$ cat config.mk
export PLATFORM = asap7
export DESIGN_NAME = simon_serial_loader_flat
export DESIGN_NICKNAME = d
export VERILOG_FILES = /design/src/rtl/simon_pkg.sv /design/src/rtl/simon_serial_loader_if.sv /design/src/rtl/simon_bit_shifter.sv /design/src/rtl/simon_serial_loader.sv /design/src/flat_wrapper.sv
export SDC_FILE = /design/constraint.sdc
export NUM_CORES = 1
export LEC_CHECK = 0
export ABC_AREA = 1
export BUFFER_PORTS_ARGS = -buffer_cell BUFx2_ASAP7_75t_R
export CAP_MARGIN = 25
export CELL_PAD_IN_SITES_DETAIL_PLACEMENT = 1
export CELL_PAD_IN_SITES_GLOBAL_PLACEMENT = 1
export CORE_MARGIN = 1
export CORE_UTILIZATION = 35
export CORNER = BC
export DETAILED_ROUTE_END_ITERATION = 8
export PLACE_DENSITY_LB_ADDON = 0.1
export SYNTH_ARGS = -nofsm -noshare
export SYNTH_HDL_FRONTEND = slang
export SYNTH_HIERARCHICAL = 1
export SYNTH_MINIMUM_KEEP_SIZE = 0
export SYNTH_SLANG_ARGS = --single-unit
$ cat constraint.sdc
# times in ps, capacitances in fF
create_clock -name clk -period 555 [get_ports clk]
set_input_delay 27.75 -clock clk [delete_from_list [all_inputs] [get_ports clk]]
set_output_delay 27.75 -clock clk [all_outputs]
set_load 2 [all_outputs]
$ cat src/rtl/simon_pkg.sv
// Shared encodings for the SIMON serial loader.
// Contents: host command / cipher mode codes, loader state enum, host beat
// payload struct and a helper mapping a load/encrypt state to its mode code.
package simon_pkg;

  localparam int unsigned BYTE_BITS = 8;

  // Host command codes; the same values are driven on data_rdy as mode codes.
  localparam logic [1:0] CMD_NOP = 2'b00;
  localparam logic [1:0] CMD_PT  = 2'b01;
  localparam logic [1:0] CMD_KEY = 2'b10;
  localparam logic [1:0] CMD_ENC = 2'b11;

  typedef enum logic [1:0] {
    ST_IDLE,
    ST_LOAD_PT,
    ST_LOAD_KEY,
    ST_ENCRYPT
  } state_t;

  // One host byte together with its command.
  typedef struct packed {
    logic [1:0]           cmd;
    logic [BYTE_BITS-1:0] data;
  } host_beat_t;

  // Mode code presented to the cipher while a state is actively driving.
  function automatic logic [1:0] rdy_code(input state_t s);
    logic [1:0] code;
    code = CMD_NOP;
    case (s)
      ST_LOAD_PT:  code = CMD_PT;
      ST_LOAD_KEY: code = CMD_KEY;
      ST_ENCRYPT:  code = CMD_ENC;
      default:     code = CMD_NOP;
    endcase
    return code;
  endfunction

endpackage

$ cat src/rtl/simon_serial_loader_if.sv
// Host byte channel plus cipher serial channel of the SIMON loader.
// Signals:
//   in_data/in_cmd/in_valid : host byte, command and valid (host -> loader)
//   in_ready                : loader accepts the byte (loader -> host)
//   cipher_valid            : cipher completion flag (cipher -> loader)
//   data_out/data_rdy       : serial bit and mode code (loader -> cipher)
// master = host/cipher side, slave = loader side.
interface simon_serial_loader_if;

  logic [7:0] in_data;
  logic [1:0] in_cmd;
  logic       in_valid;
  logic       in_ready;
  logic       cipher_valid;
  logic       data_out;
  logic [1:0] data_rdy;

  modport master (
    output in_data,
    output in_cmd,
    output in_valid,
    output cipher_valid,
    input  in_ready,
    input  data_out,
    input  data_rdy
  );

  modport slave (
    input  in_data,
    input  in_cmd,
    input  in_valid,
    input  cipher_valid,
    output in_ready,
    output data_out,
    output data_rdy
  );

endinterface

$ cat src/rtl/simon_bit_shifter.sv
// Byte-to-bit shifter: holds the current host byte and shifts it right one
// bit per emitted bit (LSB first).
// Ports:
//   clk, rst      : clock, asynchronous active-high reset
//   i_load        : capture i_data (wins over i_shift)
//   i_shift       : shift right by one, zero fill
//   i_data        : byte to capture
//   o_next_bit_c  : LSB the register will hold after this edge (combinational)
module simon_bit_shifter (
  input  logic       clk,
  input  logic       rst,
  input  logic       i_load,
  input  logic       i_shift,
  input  logic [7:0] i_data,
  output logic       o_next_bit_c
);

  logic [7:0] r_sr;
  logic [7:0] w_sr_n;

  // Next shift-register value.
  always_comb begin
    w_sr_n = r_sr;
    if (i_load) begin
      w_sr_n = i_data;
    end else if (i_shift) begin
      w_sr_n = {1'b0, r_sr[7:1]};
    end
  end

  // Exposed so the parent can register the outgoing bit in the same edge.
  assign o_next_bit_c = w_sr_n[0];

  always_ff @(posedge clk or posedge rst) begin
    if (rst) begin
      r_sr <= '0;
    end else begin
      r_sr <= w_sr_n;
    end
  end

endmodule

$ cat src/rtl/simon_serial_loader.sv
// Serialises host bytes into the bit-serial SIMON cipher input.
// Bytes tagged plaintext/key are streamed LSB first, one bit per cycle, with
// data_rdy giving the mode; the encrypt command holds data_rdy=11 until the
// cipher raises cipher_valid. All outputs are registered.
// Ports:
//   clk, reset : clock, asynchronous active-high reset
//   bus        : host byte channel and cipher serial channel (slave side)
//   busy       : high whenever the loader is not idle
module simon_serial_loader
  import simon_pkg::*;
#(
  parameter int unsigned BLOCK_BITS = 64,
  parameter int unsigned KEY_BITS   = 128
) (
  input  logic                 clk,
  input  logic                 reset,
  simon_serial_loader_if.slave bus,
  output logic                 busy
);

  localparam int unsigned MAX_BITS = (BLOCK_BITS > KEY_BITS) ? BLOCK_BITS : KEY_BITS;
  // One extra code point so the count of driven bits can reach MAX_BITS.
  localparam int unsigned CNT_W    = $clog2(MAX_BITS + 1);

  state_t           r_state;
  logic             r_have;      // a byte is held and being emitted
  logic [CNT_W-1:0] r_cnt;       // bits already driven in this load
  logic             r_in_ready;
  logic             r_data_out;
  logic [1:0]       r_data_rdy;
  logic             r_busy;

  state_t           w_state_n;
  logic             w_have_n;
  logic [CNT_W-1:0] w_cnt_n;
  logic [CNT_W-1:0] w_cnt_inc;
  logic [CNT_W-1:0] w_total;
  logic [CNT_W-1:0] w_total_n;
  logic             w_load;
  logic             w_shift;
  logic             w_xfer;
  logic             w_next_bit_c;
  logic             w_in_ready_n;
  logic             w_data_out_n;
  logic [1:0]       w_data_rdy_n;
  logic             w_busy_n;
  host_beat_t       w_beat;

  assign w_beat    = '{cmd: bus.in_cmd, data: bus.in_data};
  assign w_xfer    = bus.in_valid & r_in_ready;
  assign w_cnt_inc = r_cnt + CNT_W'(1);
  assign w_total   = (r_state   == ST_LOAD_KEY) ? CNT_W'(KEY_BITS) : CNT_W'(BLOCK_BITS);
  assign w_total_n = (w_state_n == ST_LOAD_KEY) ? CNT_W'(KEY_BITS) : CNT_W'(BLOCK_BITS);

  simon_bit_shifter u_shifter (
    .clk          (clk),
    .rst          (reset),
    .i_load       (w_load),
    .i_shift      (w_shift),
    .i_data       (w_beat.data),
    .o_next_bit_c (w_next_bit_c)
  );

  // Next state, byte-held flag, bit counter and shifter controls.
  always_comb begin : next_state
    w_state_n = r_state;
    w_have_n  = r_have;
    w_cnt_n   = r_cnt;
    w_load    = 1'b0;
    w_shift   = 1'b0;
    case (r_state)
      ST_IDLE: begin
        if (w_xfer) begin
          case (w_beat.cmd)
            CMD_PT: begin
              w_state_n = ST_LOAD_PT;
              w_have_n  = 1'b1;
              w_cnt_n   = '0;
              w_load    = 1'b1;
            end
            CMD_KEY: begin
              w_state_n = ST_LOAD_KEY;
              w_have_n  = 1'b1;
              w_cnt_n   = '0;
              w_load    = 1'b1;
            end
            CMD_ENC: w_state_n = ST_ENCRYPT;
            default: w_state_n = ST_IDLE;
          endcase
        end
      end
      ST_LOAD_PT, ST_LOAD_KEY: begin
        if (r_have) begin
          w_shift = 1'b1;
          w_cnt_n = w_cnt_inc;
          if (w_cnt_inc == w_total) begin
            w_state_n = ST_IDLE;
            w_have_n  = 1'b0;
            w_cnt_n   = '0;
          end else if (w_cnt_inc[2:0] == 3'd0) begin
            // Byte boundary: chain the next byte or stall with the count held.
            w_load   = w_xfer;
            w_have_n = w_xfer;
          end
        end else if (w_xfer) begin
          w_load   = 1'b1;
          w_have_n = 1'b1;
        end
      end
      ST_ENCRYPT: begin
        if (bus.cipher_valid) begin
          w_state_n = ST_IDLE;
        end
      end
      default: w_state_n = ST_IDLE;
    endcase
  end

  // Outputs for the coming cycle, decoded from the next state.
  always_comb begin : out_decode
    w_in_ready_n = 1'b0;
    w_data_out_n = 1'b0;
    w_data_rdy_n = CMD_NOP;
    w_busy_n     = (w_state_n != ST_IDLE);
    case (w_state_n)
      ST_IDLE: w_in_ready_n = 1'b1;
      ST_LOAD_PT, ST_LOAD_KEY: begin
        if (w_have_n) begin
          w_data_rdy_n = rdy_code(w_state_n);
          w_data_out_n = w_next_bit_c;
          // Open the input only on bit 7 of a byte that is not the last.
          w_in_ready_n = (w_cnt_n[2:0] == 3'd7) && ((w_cnt_n + CNT_W'(1)) < w_total_n);
        end else begin
          w_in_ready_n = 1'b1;
        end
      end
      ST_ENCRYPT: w_data_rdy_n = CMD_ENC;
      default: w_data_rdy_n = CMD_NOP;
    endcase
  end

  always_ff @(posedge clk or posedge reset) begin
    if (reset) begin
      r_state    <= ST_IDLE;
      r_have     <= 1'b0;
      r_cnt      <= '0;
      r_in_ready <= 1'b0;
      r_data_out <= 1'b0;
      r_data_rdy <= CMD_NOP;
      r_busy     <= 1'b0;
    end else begin
      r_state    <= w_state_n;
      r_have     <= w_have_n;
      r_cnt      <= w_cnt_n;
      r_in_ready <= w_in_ready_n;
      r_data_out <= w_data_out_n;
      r_data_rdy <= w_data_rdy_n;
      r_busy     <= w_busy_n;
    end
  end

  assign bus.in_ready = r_in_ready;
  assign bus.data_out = r_data_out;
  assign bus.data_rdy = r_data_rdy;
  assign busy         = r_busy;

endmodule

$ cat src/flat_wrapper.sv
// flat-port wrapper written by rule: the top's interface ports become plain ports
module simon_serial_loader_flat import simon_pkg::*;
#(
  parameter int unsigned BLOCK_BITS = 64,
  parameter int unsigned KEY_BITS   = 128
)
  (clk, reset, busy, bus_in_data, bus_in_cmd, bus_in_valid, bus_cipher_valid, bus_in_ready, bus_data_out, bus_data_rdy);
  simon_serial_loader_if bus_i ();
  input  logic clk;
  input  logic reset;
  output logic busy;
  input wire logic [$bits(bus_i.in_data)-1:0] bus_in_data;
  input wire logic [$bits(bus_i.in_cmd)-1:0] bus_in_cmd;
  input wire logic [$bits(bus_i.in_valid)-1:0] bus_in_valid;
  input wire logic [$bits(bus_i.cipher_valid)-1:0] bus_cipher_valid;
  output wire logic [$bits(bus_i.in_ready)-1:0] bus_in_ready;
  output wire logic [$bits(bus_i.data_out)-1:0] bus_data_out;
  output wire logic [$bits(bus_i.data_rdy)-1:0] bus_data_rdy;
  assign bus_i.in_data = bus_in_data;
  assign bus_i.in_cmd = bus_in_cmd;
  assign bus_i.in_valid = bus_in_valid;
  assign bus_i.cipher_valid = bus_cipher_valid;
  assign bus_in_ready = bus_i.in_ready;
  assign bus_data_out = bus_i.data_out;
  assign bus_data_rdy = bus_i.data_rdy;
  simon_serial_loader #(.BLOCK_BITS(BLOCK_BITS), .KEY_BITS(KEY_BITS)) u_core (.clk(clk), .reset(reset), .bus(bus_i), .busy(busy));
endmodule
==> impl_metrics.py, run 1 <==
metrics = {
    "yosys": {
        "synthArstFlopShare_pct": 100,
        "ys_types": 27,
        "synth-seq-area-share_pct": 37.5,
        "syn_area_um2": 24.3,
        "syn_area_per_cell_um2": 0.134,
        "ys_ff_latch": 24,
        "yosys_most_used_dff": "DFFASRHQNx1",
        "syn_inst": 181,
        "yosys_warnings": 34,
    },
    "place": {
        "dp_hpwl_um": 365,
        "port_buffers": 18,
        "gp_congestion": 0.545,
        "place_area_um2": 27.7,
    },
    "global_routing": {
        "grt_pass1_wl_um": 747,
        "grt_pass1_vias": 1587,
        "overflow": 0,
        "grt.total_usage_pct": 5.44,
        "grt_max_degree": 17,
    },
    "cells_and_area": {
        "drive_gt1_share_pct": 27.7,
        "final_cell_mix": "INVx1 (34), BUFx2 (24), DFFASRHQNx1 (24), TIEHIx1 (24), NAND2x1 (19)",
        "fin_util_pct": 42.2,
        "area_growth_pct": 16.3,
        "fin_area_um2": 28.2,
        "fin_nets": 239,
        "n_fill_cell": 453,
        "diodes": 0,
        "final_common_cell": "INVx1",
    },
    "sta": {
        "fin_skew_ps": 3.82,
        "maxSlewHeadroom_pct": 66.2,
        "finalSetupViolCount": 0,
        "drv_slew": 0,
        "fmax_mhz": 3460,
        "finalCritPeriodShare_pct": 52.1,
        "period_needed_ps": 289,
        "finalSetupTns_ps": 0,
        "grt_setup_unrepaired": "no",
        "tightest_slew_ps": 108,
        "hold_viol_final": 0,
    },
    "routing": {
        "ant_nets": 0,
        "drtIter0Drc": 37,
        "vias": 1545,
        "routed_wl_um": 435,
        "drc": 0,
        "wire_per_inst_um": 1.53,
        "firstDrtPassIters": 3,
        "routed_via_density": 5.44,
    },
    "clock_tree": {
        "clock_latency_ps": 38,
        "clk_pin_slew_ps": 33,
        "htree_num_levels": 1,
        "clk_path_buf_depth": 2,
        "cts_made_buffers": 3,
        "ctsRootBufferMaster": "BUFx2",
        "cts_resized": 0,
        "cts_tree": "built",
        "cts.sink_count": 24,
        "cts_setup_buffers": 0,
    },
    "critical_path": {
        "path_cells": "INVx2 > NAND2x2 > AND2x2 > INVx2 > OAI21x1 > INVx1 > AO32x1 > NOR2x2 > NAND2x1 > NAND2x2",
        "cp-end-kind": "flip-flop",
        "cp_top_family": "simple AND/OR/NAND/NOR gates",
        "cp_max_fo": 12,
        "arrival_ps": 313,
        "slowest_delay_ps": 67,
        "cp_num_buf_inv": 3,
        "cp-start-kind": "flip-flop",
        "crit_slowest_cell": "DFFASRHQNx1",
        "path_class": "flip-flop to flip-flop",
        "required_ps": 579,
    },
    "floorplan": {
        "fp.dieArea_um2": 107,
        "ios": 19,
        "die-width_um": 10.3,
        "core_area_um2": 66.9,
        "die_h_um": 10.3,
        "start_util_pct": 36.3,
        "rows": 30,
    },
    "power_and_ir_drop": {
        "peakVddDrop_v": 0.00179,
        "powerDensity_nw_per_um2": 14000,
        "p_sw_uw": 201,
        "p_leak_uw": 0.0137,
        "pwr-share-comb_pct": 61.6,
        "pwr-share-clk_pct": 7.5,
        "swShare_pct": 50.8,
        "internal_power_uw": 195,
        "pwr-share-seq_pct": 30.9,
    },
    "min_path": {
        "hp-class": "primary input to async pin",
    },
    "flow_run": {
        "drv_cap": 0,
    },
    "status": {
        "status": "completed",
    },
}
[final cells by class]
| cell class | count | area (µm²) | share of cell area, % |
|---|---|---|---|
| multi-input combinational | 112 | 12.7 | 45.0 |
| sequential | 24 | 9.10 | 32.2 |
| inverter | 39 | 1.81 | 6.40 |
| tap | 60 | 1.75 | 6.20 |
| timing repair buffer | 21 | 1.53 | 5.42 |
| tie | 24 | 1.05 | 3.72 |
| clock buffer | 3 | 0.219 | 0.774 |
| clock inverter | 1 | 0.0729 | 0.258 |
[sequential cells by signal (all words and copies together) (netlist names)]
name	count
u_core/u_shifter/r_sr	8
u_core/busy	1
u_core/bus.in_ready	1
u_core/r_state	2
u_core/r_have	1
u_core/bus.data_out	1
u_core/r_cnt	8
u_core/bus.data_rdy	2
[per-stage QoR]
step	setup slack, ps	std cells	total power [µW]	hold slack (ps)
after floorplan	306	203	351	25.0
after global placement	277	277	365	40.0
after detailed placement	272	277	370	40.3
after CTS	267	284	400	7.17
after global routing	253	284	415	6.58
final	266	284	395	8.22
[worst min-delay path, cell delays in order]
cell   delay [ps]
BUFx2          10
BUFx2          13
INVx1          22
[timing repair]
item | 4_1_cts | 5_1_grt
hold buffers | 3 | 0
hold endpoints to repair | 10 | 0
setup endpoints to repair | 0 | 0
[power groups by stage]
| stage | combinational, µW | sequential [µW] | clock, µW |
|---|---|---|---|
| 2_1_floorplan | 234 | 117 | 0 |
| 3_3_place_gp | 241 | 124 | 0 |
| 3_5_place_dp | 245 | 125 | 0 |
| 4_1_cts | 246 | 123 | 31.1 |
| 5_1_grt | 258 | 124 | 32.9 |
| 6_report | 243 | 122 | 29.8 |
[path summary, 6_finish.rpt]
check                                         start                  endpoint  slack [ps]  cells after the start
setup / recovery                  u_core/r_state[0]  u_core/u_shifter/r_sr[1]         266                     10
hold / removal                                reset  u_core/u_shifter/r_sr[0]           8                      3
max in group asynchronous                     reset           u_core/r_cnt[4]         513                      3
hold reg to reg            u_core/u_shifter/r_sr[7]  u_core/u_shifter/r_sr[6]          47                      3
setup reg to reg                  u_core/r_state[0]  u_core/u_shifter/r_sr[1]         266                     10
min in group clk                     bus_in_data[3]  u_core/u_shifter/r_sr[3]           9                      4
[cells in the mapped netlist, types with 2 or more instances]
master,count,area share (%)
AND2x2,7,2.5
AND2x4,5,3.0
AO21x1,6,2.2
AOI21x1,18,8.6
BUFx3,2,0.72
DFFASRHQNx1,24,37
INVx1,34,6.1
INVx2,4,0.96
NAND2x1,19,6.8
NAND2x2,7,4.2
NAND3x1,2,1.3
NAND3x2,2,2.4
NOR2x1,13,4.7
NOR2x2,4,2.4
NOR3x1,3,2.0
OA21x2,3,1.3
OAI21x1,17,8.2
TIEHIx1,2,0.36
[cell families (layout without fill, tap and decap cells)]
kind of cell | Yosys count | count (layout) | share of synthesized area, %
AND/OR/NAND/NOR | 64 | 64 | 30.1
AO/OA/AOI/OAI | 47 | 47 | 21.6
buffers and inverters | 43 | 64 | 9.84
other | 2 | 24 | 0.360
XOR/XNOR | 1 | 1 | 0.660
flip-flops | 24 | 24 | 37.5
[per-layer routing]
layer | global-route usage, % | up-vias | wire (µm)
M1 | - | 615 | -
M2 | 11.7 | 880 | 176
M3 | 11.4 | 38 | 227
M4 | 1.46 | 12 | 16
M5 | 1.71 | 0 | 14
M6 | 0 | 0 | 0
M7 | 0 | - | 0
Power figures use the tool's default switching activity.
==> run 2, diff against run 1 <==
==> constraint.sdc (replaced) <==
# times in ps, capacitances in fF
create_clock -name clk -period 300 [get_ports clk]
set_input_delay 15 -clock clk [delete_from_list [all_inputs] [get_ports clk]]
set_output_delay 15 -clock clk [all_outputs]
set_load 2 [all_outputs]
==> run 2 against run 1 <==
Against the previous run:
- flip-flop and latch count did not move
- wire length rose by 1.8%
- worst setup slack got worse by 240 ps
- via count rose by 2.7%
- critical path depth rose by 1
- cell count rose by 4.6%
- fmax rose by 4.1%
- die area did not move
- combinational power rose by 91%
- clock power rose by 89%
- first-iteration DRC count fell by 35%
- core utilization rose by 1.5 points
- largest cell class unchanged
- largest power group unchanged
==> impl_metrics.py, run 2 (synthesis results as in run 1) <==
metrics = {
    "flow_run": {
        "drv_cap": 0,
    },
    "place": {
        "gp_congestion": 0.525,
        "port_buffers": 18,
        "dp_hpwl_um": 366,
        "place_ws_ps": 26.5,
    },
    "clock_tree": {
        "cts_resized": 0,
        "cts_tree": "built",
        "cts_made_buffers": 3,
        "htree_num_levels": 1,
        "clock_latency_ps": 38,
        "clk_pin_slew_ps": 34,
        "ctsRootBufferMaster": "BUFx2",
        "cts_setup_buffers": 0,
        "clk_path_buf_depth": 2,
        "cts.sink_count": 24,
    },
    "routing": {
        "drc": 0,
        "drtIter0Drc": 24,
        "dr_wl_m3_um": 227,
        "ant_nets": 0,
        "routed_wl_um": 443,
        "firstDrtPassIters": 2,
        "wl_m4_um": 12,
        "vias": 1587,
        "m2_length_um": 188,
        "wire_per_inst_um": 1.49,
        "routed_via_density": 5.34,
    },
    "sta": {
        "fmax_mhz": 3600,
        "grt_setup_unrepaired": "no",
        "period_needed_ps": 277,
        "maxSlewHeadroom_pct": 67.1,
        "drv_slew": 0,
        "finalSetupViolCount": 0,
        "setup_ws_ps": 22.5,
        "tightest_slew_ps": 105,
        "hold_viol_final": 0,
        "finalCritPeriodShare_pct": 92.5,
        "hold_slack_ps": 7.30,
        "finalSetupTns_ps": 0,
        "fin_skew_ps": 3.61,
    },
    "cells_and_area": {
        "diodes": 0,
        "final_cell_mix": "BUFx2 (34), INVx1 (34), DFFASRHQNx1 (24), TIEHIx1 (24), NAND2x1 (19)",
        "fin_nets": 252,
        "drive_gt1_share_pct": 31.6,
        "area_growth_pct": 20.3,
        "reg.largest.list": "u_core/r_cnt x8, u_core/u_shifter/r_sr x8",
    },
    "status": {
        "status": "completed",
    },
    "critical_path": {
        "cp_max_fo": 9,
        "path_class": "flip-flop to flip-flop",
        "required_ps": 327,
        "cp-end-kind": "flip-flop",
        "cp-start-kind": "flip-flop",
        "arrival_ps": 304,
    },
    "floorplan": {
        "ios": 19,
        "core_area_um2": 66.9,
        "die_h_um": 10.3,
        "start_util_pct": 36.3,
        "fp.dieArea_um2": 107,
        "rows": 30,
        "die-width_um": 10.3,
    },
    "min_path": {
        "hp-class": "primary input to async pin",
    },
    "power_and_ir_drop": {
        "p_leak_uw": 0.0144,
        "powerDensity_nw_per_um2": 25400,
        "peakVddDrop_v": 0.00427,
    },
    "global_routing": {
        "grt_use_m4_pct": 1.09,
        "grt_util_m2_pct": 12.0,
        "grt_max_degree": 17,
        "grt.total_usage_pct": 5.43,
        "grt.busiest_layer": "M2",
        "grt_pass1_wl_um": 764,
        "m3_usage_pct": 11.5,
        "overflow": 0,
        "grt_pass1_vias": 1686,
    },
}
-- run 2: cell count changes in the layout (fill, tap and decap cells not counted) --
cell / before / now
BUFx2: 24 / 34
BUFx3: 0 / 3
-- run 2: final cells by class --
type | count | area [µm²]
well taps | 60 | 1.75
inverters | 39 | 1.81
clock inverters | 1 | 0.0729
multi-input cells | 112 | 12.7
repair buffers | 34 | 2.52
fillers | 469 | 37.7
tie cells | 24 | 1.05
flip-flops and latches | 24 | 9.10
clock buffers | 3 | 0.219
-- run 2: path summary, 6_finish.rpt --
check	start	endpoint	slack, ps	cells after the start
min in group clk	bus_in_cmd[1]	u_core/r_state[1]	8	4
setup reg to reg	u_core/r_state[1]	u_core/u_shifter/r_sr[1]	23	11
hold reg to reg	u_core/u_shifter/r_sr[6]	u_core/u_shifter/r_sr[5]	48	3
setup / recovery	u_core/r_state[1]	u_core/u_shifter/r_sr[1]	23	11
hold / removal	reset	u_core/bus.in_ready	7	3
max in group asynchronous	reset	u_core/r_cnt[1]	268	3
-- run 2: per-stage QoR --
step,utilization (%),total power (µW),cell area (µm²),std cells
after CTS,43.7,750,29.2,297
after global placement,41.8,686,28.0,280
final,43.7,742,29.2,297
after global routing,43.7,776,29.2,297
after detailed placement,41.8,691,28.0,280
after floorplan,-,649,25.3,203
-- run 2: critical path: stages, from the launching register on --
cell and delay [ps]:
DFFASRHQNx1 71, INVx4 14, NAND2x2 9, AND2x2 19
INVx2 11, OAI21x1 17, INVx1 13, AO32x1 50
BUFx3 28, AND2x4 15, AOI21x1 8, NAND2x2 8
-- run 2: power breakdown --
| group | total, µW | leakage [µW] | switching [µW] | internal (µW) |
|---|---|---|---|---|
| logic | 465 | 0.0115 | 293 | 172 |
| clock network | 56.3 | 0.000179 | 40.5 | 15.8 |
| registers | 220 | 0.00267 | 39.7 | 181 |
| total | 742 | 0.0144 | 373 | 369 |
-- run 2: timing repair --
item / 4_1_cts / 5_1_grt
endpoints found under the setup margin: 0 / 0
hold endpoints to repair: 33 / 0
hold buffers: 13 / 0
-- run 2: layer usage --
| metal | part of all wire [%] | vias to the layer above |
|---|---|---|
| M1 | - | 642 |
| M2 | 42 | 904 |
| M3 | 51 | 29 |
| M4 | 2.7 | 12 |
| M5 | 3.2 | 0 |
| M6 | 0 | 0 |
| M7 | 0 | - |
==> run 3, diff against run 2 <==
--- a/config.mk
+++ b/config.mk
@@ -5,7 +5,7 @@
 export SDC_FILE = /design/constraint.sdc
 export NUM_CORES = 1
 export LEC_CHECK = 0
-export ABC_AREA = 1
+export ABC_AREA = 0
 export BUFFER_PORTS_ARGS = -buffer_cell BUFx2_ASAP7_75t_R
 export CAP_MARGIN = 25
 export CELL_PAD_IN_SITES_DETAIL_PLACEMENT = 1
==> run 3 against run 2 <==
Against the previous run:
- critical endpoint is now u_core/bus.data_out
- sequential power rose by 9%
- critical path type unchanged
- critical path depth down 2
- clock power is essentially flat
- wire length rose by 2.9%
- area after synthesis fell by 4.6%
==> impl_metrics.py, run 3 <==
metrics = {
    "critical_path": {
        "cp-start-kind": "flip-flop",
        "path_class": "flip-flop to flip-flop",
        "cp_max_fo": 9,
        "required_ps": 325,
        "startpoint": "u_core/r_cnt[0]",
        "r2r_end": "u_core/bus.data_out",
        "arrival_ps": 311,
        "reg2reg_slack_ps": 13,
        "worstSetupEndpoint": "u_core/bus.data_out",
        "reg2reg_depth": 9,
        "timing.rr.start": "u_core/r_cnt[0]",
        "cp-end-kind": "flip-flop",
    },
    "flow_run": {
        "drv_cap": 0,
    },
    "clock_tree": {
        "clock_latency_ps": 38,
        "cts_made_buffers": 3,
        "cts_tree": "built",
        "ctsRootBufferMaster": "BUFx2",
        "clk_path_buf_depth": 2,
        "clk_pin_slew_ps": 33,
        "htree_num_levels": 1,
        "cts.sink_count": 24,
    },
    "yosys": {
        "yosys_most_used_dff": "DFFASRHQNx1",
        "yosysMostFrequentCell": "INVx1",
        "syn_area_per_cell_um2": 0.141,
        "syn_inst": 164,
        "synth_compound_area_share_pct": 22.5,
        "synthSimpleGateAreaFrac_pct": 22.0,
        "ys_ff_latch": 24,
        "syn_area_um2": 23.2,
        "synth_comb_area_leader": "compound AO/OA/AOI/OAI gates",
        "synthArstFlopShare_pct": 100,
        "synthAdderAreaFrac_pct": 0.566,
        "synth_common_cells": "INVx1 (29), DFFASRHQNx1 (24), AO21x1 (12)",
        "synth-seq-area-share_pct": 39.3,
        "synth-xor-area-share_pct": 3.46,
        "synth_top_cell_area_share_pct": 39.3,
        "yosysTopAreaCell": "DFFASRHQNx1",
        "synth_area_leaders": "DFFASRHQNx1 (39%), INVx1 (5.5%), AO21x1 (4.5%), NAND2x1 (4.2%), OA211x2 (4.0%)",
        "ys_types": 42,
        "yosys_warnings": 34,
    },
    "routing": {
        "routed_via_density": 5.76,
        "drc": 0,
        "vias": 1601,
        "wire_per_inst_um": 1.64,
        "ant_nets": 0,
        "drtIter0Drc": 19,
        "firstDrtPassIters": 3,
        "routed_wl_um": 456,
    },
    "floorplan": {
        "start_util_pct": 36.5,
        "die-width_um": 10.1,
        "fp.dieArea_um2": 103,
        "core_area_um2": 63.4,
        "rows": 29,
        "die_h_um": 10.1,
        "ios": 19,
    },
    "sta": {
        "drv_slew": 0,
        "finalCritPeriodShare_pct": 95.5,
        "finalSetupViolCount": 0,
        "tightest_slew_ps": 105,
        "hold_viol_final": 0,
        "fmax_mhz": 3490,
        "maxSlewHeadroom_pct": 67.3,
        "fin_skew_ps": 3.79,
        "finalSetupTns_ps": 0,
        "grt_setup_unrepaired": "no",
        "period_needed_ps": 287,
    },
    "place": {
        "dp_hpwl_um": 347,
        "dp_cells": 256,
        "port_buffers": 18,
        "gp_congestion": 0.561,
    },
    "global_routing": {
        "grt_max_degree": 17,
        "overflow": 0,
        "grt_pass1_wl_um": 747,
        "grt.total_usage_pct": 5.81,
        "grt_pass1_vias": 1656,
    },
    "min_path": {
        "hp-class": "primary input to flip-flop",
    },
    "cells_and_area": {
        "final_cells": 278,
        "fin_nets": 235,
        "reg.largest.list": "u_core/r_cnt x8, u_core/u_shifter/r_sr x8",
        "final_common_cell": "BUFx2",
        "area_growth_pct": 19.4,
        "final_cell_mix": "BUFx2 (39), INVx1 (29), DFFASRHQNx1 (24), TIEHIx1 (24), AO21x1 (12)",
        "drive_gt1_share_pct": 39.1,
        "diodes": 0,
    },
    "status": {
        "status": "completed",
    },
    "power_and_ir_drop": {
        "powerDensity_nw_per_um2": 27200,
        "peakVddDrop_v": 0.00554,
        "p_leak_uw": 0.0127,
    },
}
[run 3: cell count changes in the layout (fill, tap and decap cells not counted), sizes merged, moves of 5 or more]
cell   change
NAND2     -14
OAI21     -14
AOI21     -13
NOR2      -12
INV        -8
AO21       +7
OA211      +7
AND2       -6
AND4       +5
BUF        +5
OR3        +5
[run 3: layout make-up]
| type | instances | area [µm²] |
|---|---|---|
| Clock buffer | 3 | 0.219 |
| Clock inverter | 1 | 0.0729 |
| Fill cell | 413 | 35.8 |
| Inverter | 31 | 1.40 |
| Multi-Input combinational cell | 98 | 11.2 |
| Sequential cell | 24 | 9.10 |
| Tap cell | 58 | 1.69 |
| Tie cell | 24 | 1.05 |
| Timing Repair Buffer | 39 | 2.89 |
[run 3: kinds of logic after synthesis]
| group | after synthesis |
|---|---|
| xor+xnor | 5 |
| other cells | 2 |
| compound gates | 44 |
| buf+inv | 40 |
| fa+ha+maj | 1 |
| flops | 24 |
| simple gates | 48 |
[run 3: how the worst min path moves through the flow]
stage | cells after the start | start | slack, ps | to
finish | 4 | bus_cipher_valid | 4 | u_core/busy
global route | 4 | bus_cipher_valid | 3 | u_core/busy
CTS | 4 | bus_cipher_valid | 4 | u_core/busy
detailed placement | 2 | reset | 27 | u_core/u_shifter/r_sr[3]
global placement | 2 | reset | 26 | u_core/u_shifter/r_sr[3]
floorplan | 1 | reset | 12 | u_core/u_shifter/r_sr[0]
[run 3: worst max-delay path, cell delays in order, from the launching register on]
cell and delay, ps:
DFFASRHQNx1 60, OR5x1 56, NOR3x2 19, OAI21x1 21, AND4x1 18, OR2x2 25, INVx2 17, OA211x2 22
AO21x1 13, AND3x1 18
[run 3: metal layers]
layer	global-route usage, %	up-vias	wire length (µm)
M1	-	636	-
M2	13.5	914	203
M3	11.7	36	227
M4	1.50	15	16
M5	1.44	0	9
M6	0	0	0
M7	0	-	0
[run 3: report_power, final]
group          leakage (µW)  internal, µW  total (µW)  switching [µW]
Clock              0.000179          15.8        56.2            40.4
Sequential          0.00270           189         239            49.5
Combinational       0.00983           227         457             229
Total                0.0127           433         752             319
[run 3: through the flow]
stage	area (µm²)	hold WS (ps)	utilization [%]	total power, µW	worst slack, ps
after detailed placement	26.1	27.1	41.1	695	21.5
final	27.7	4.24	43.6	752	13.4
after floorplan	24.1	12.3	-	686	39.6
after global placement	26.1	26.4	41.1	688	26.8
after CTS	27.7	3.57	43.6	756	15.5
after global routing	27.7	2.54	43.6	781	6.29
[run 3: timing repair]
action	CTS	global route
resized for setup	0	0
hold endpoints to repair	32	0
hold buffers	18	0
setup endpoints to repair	0	0
setup buffers	0	0
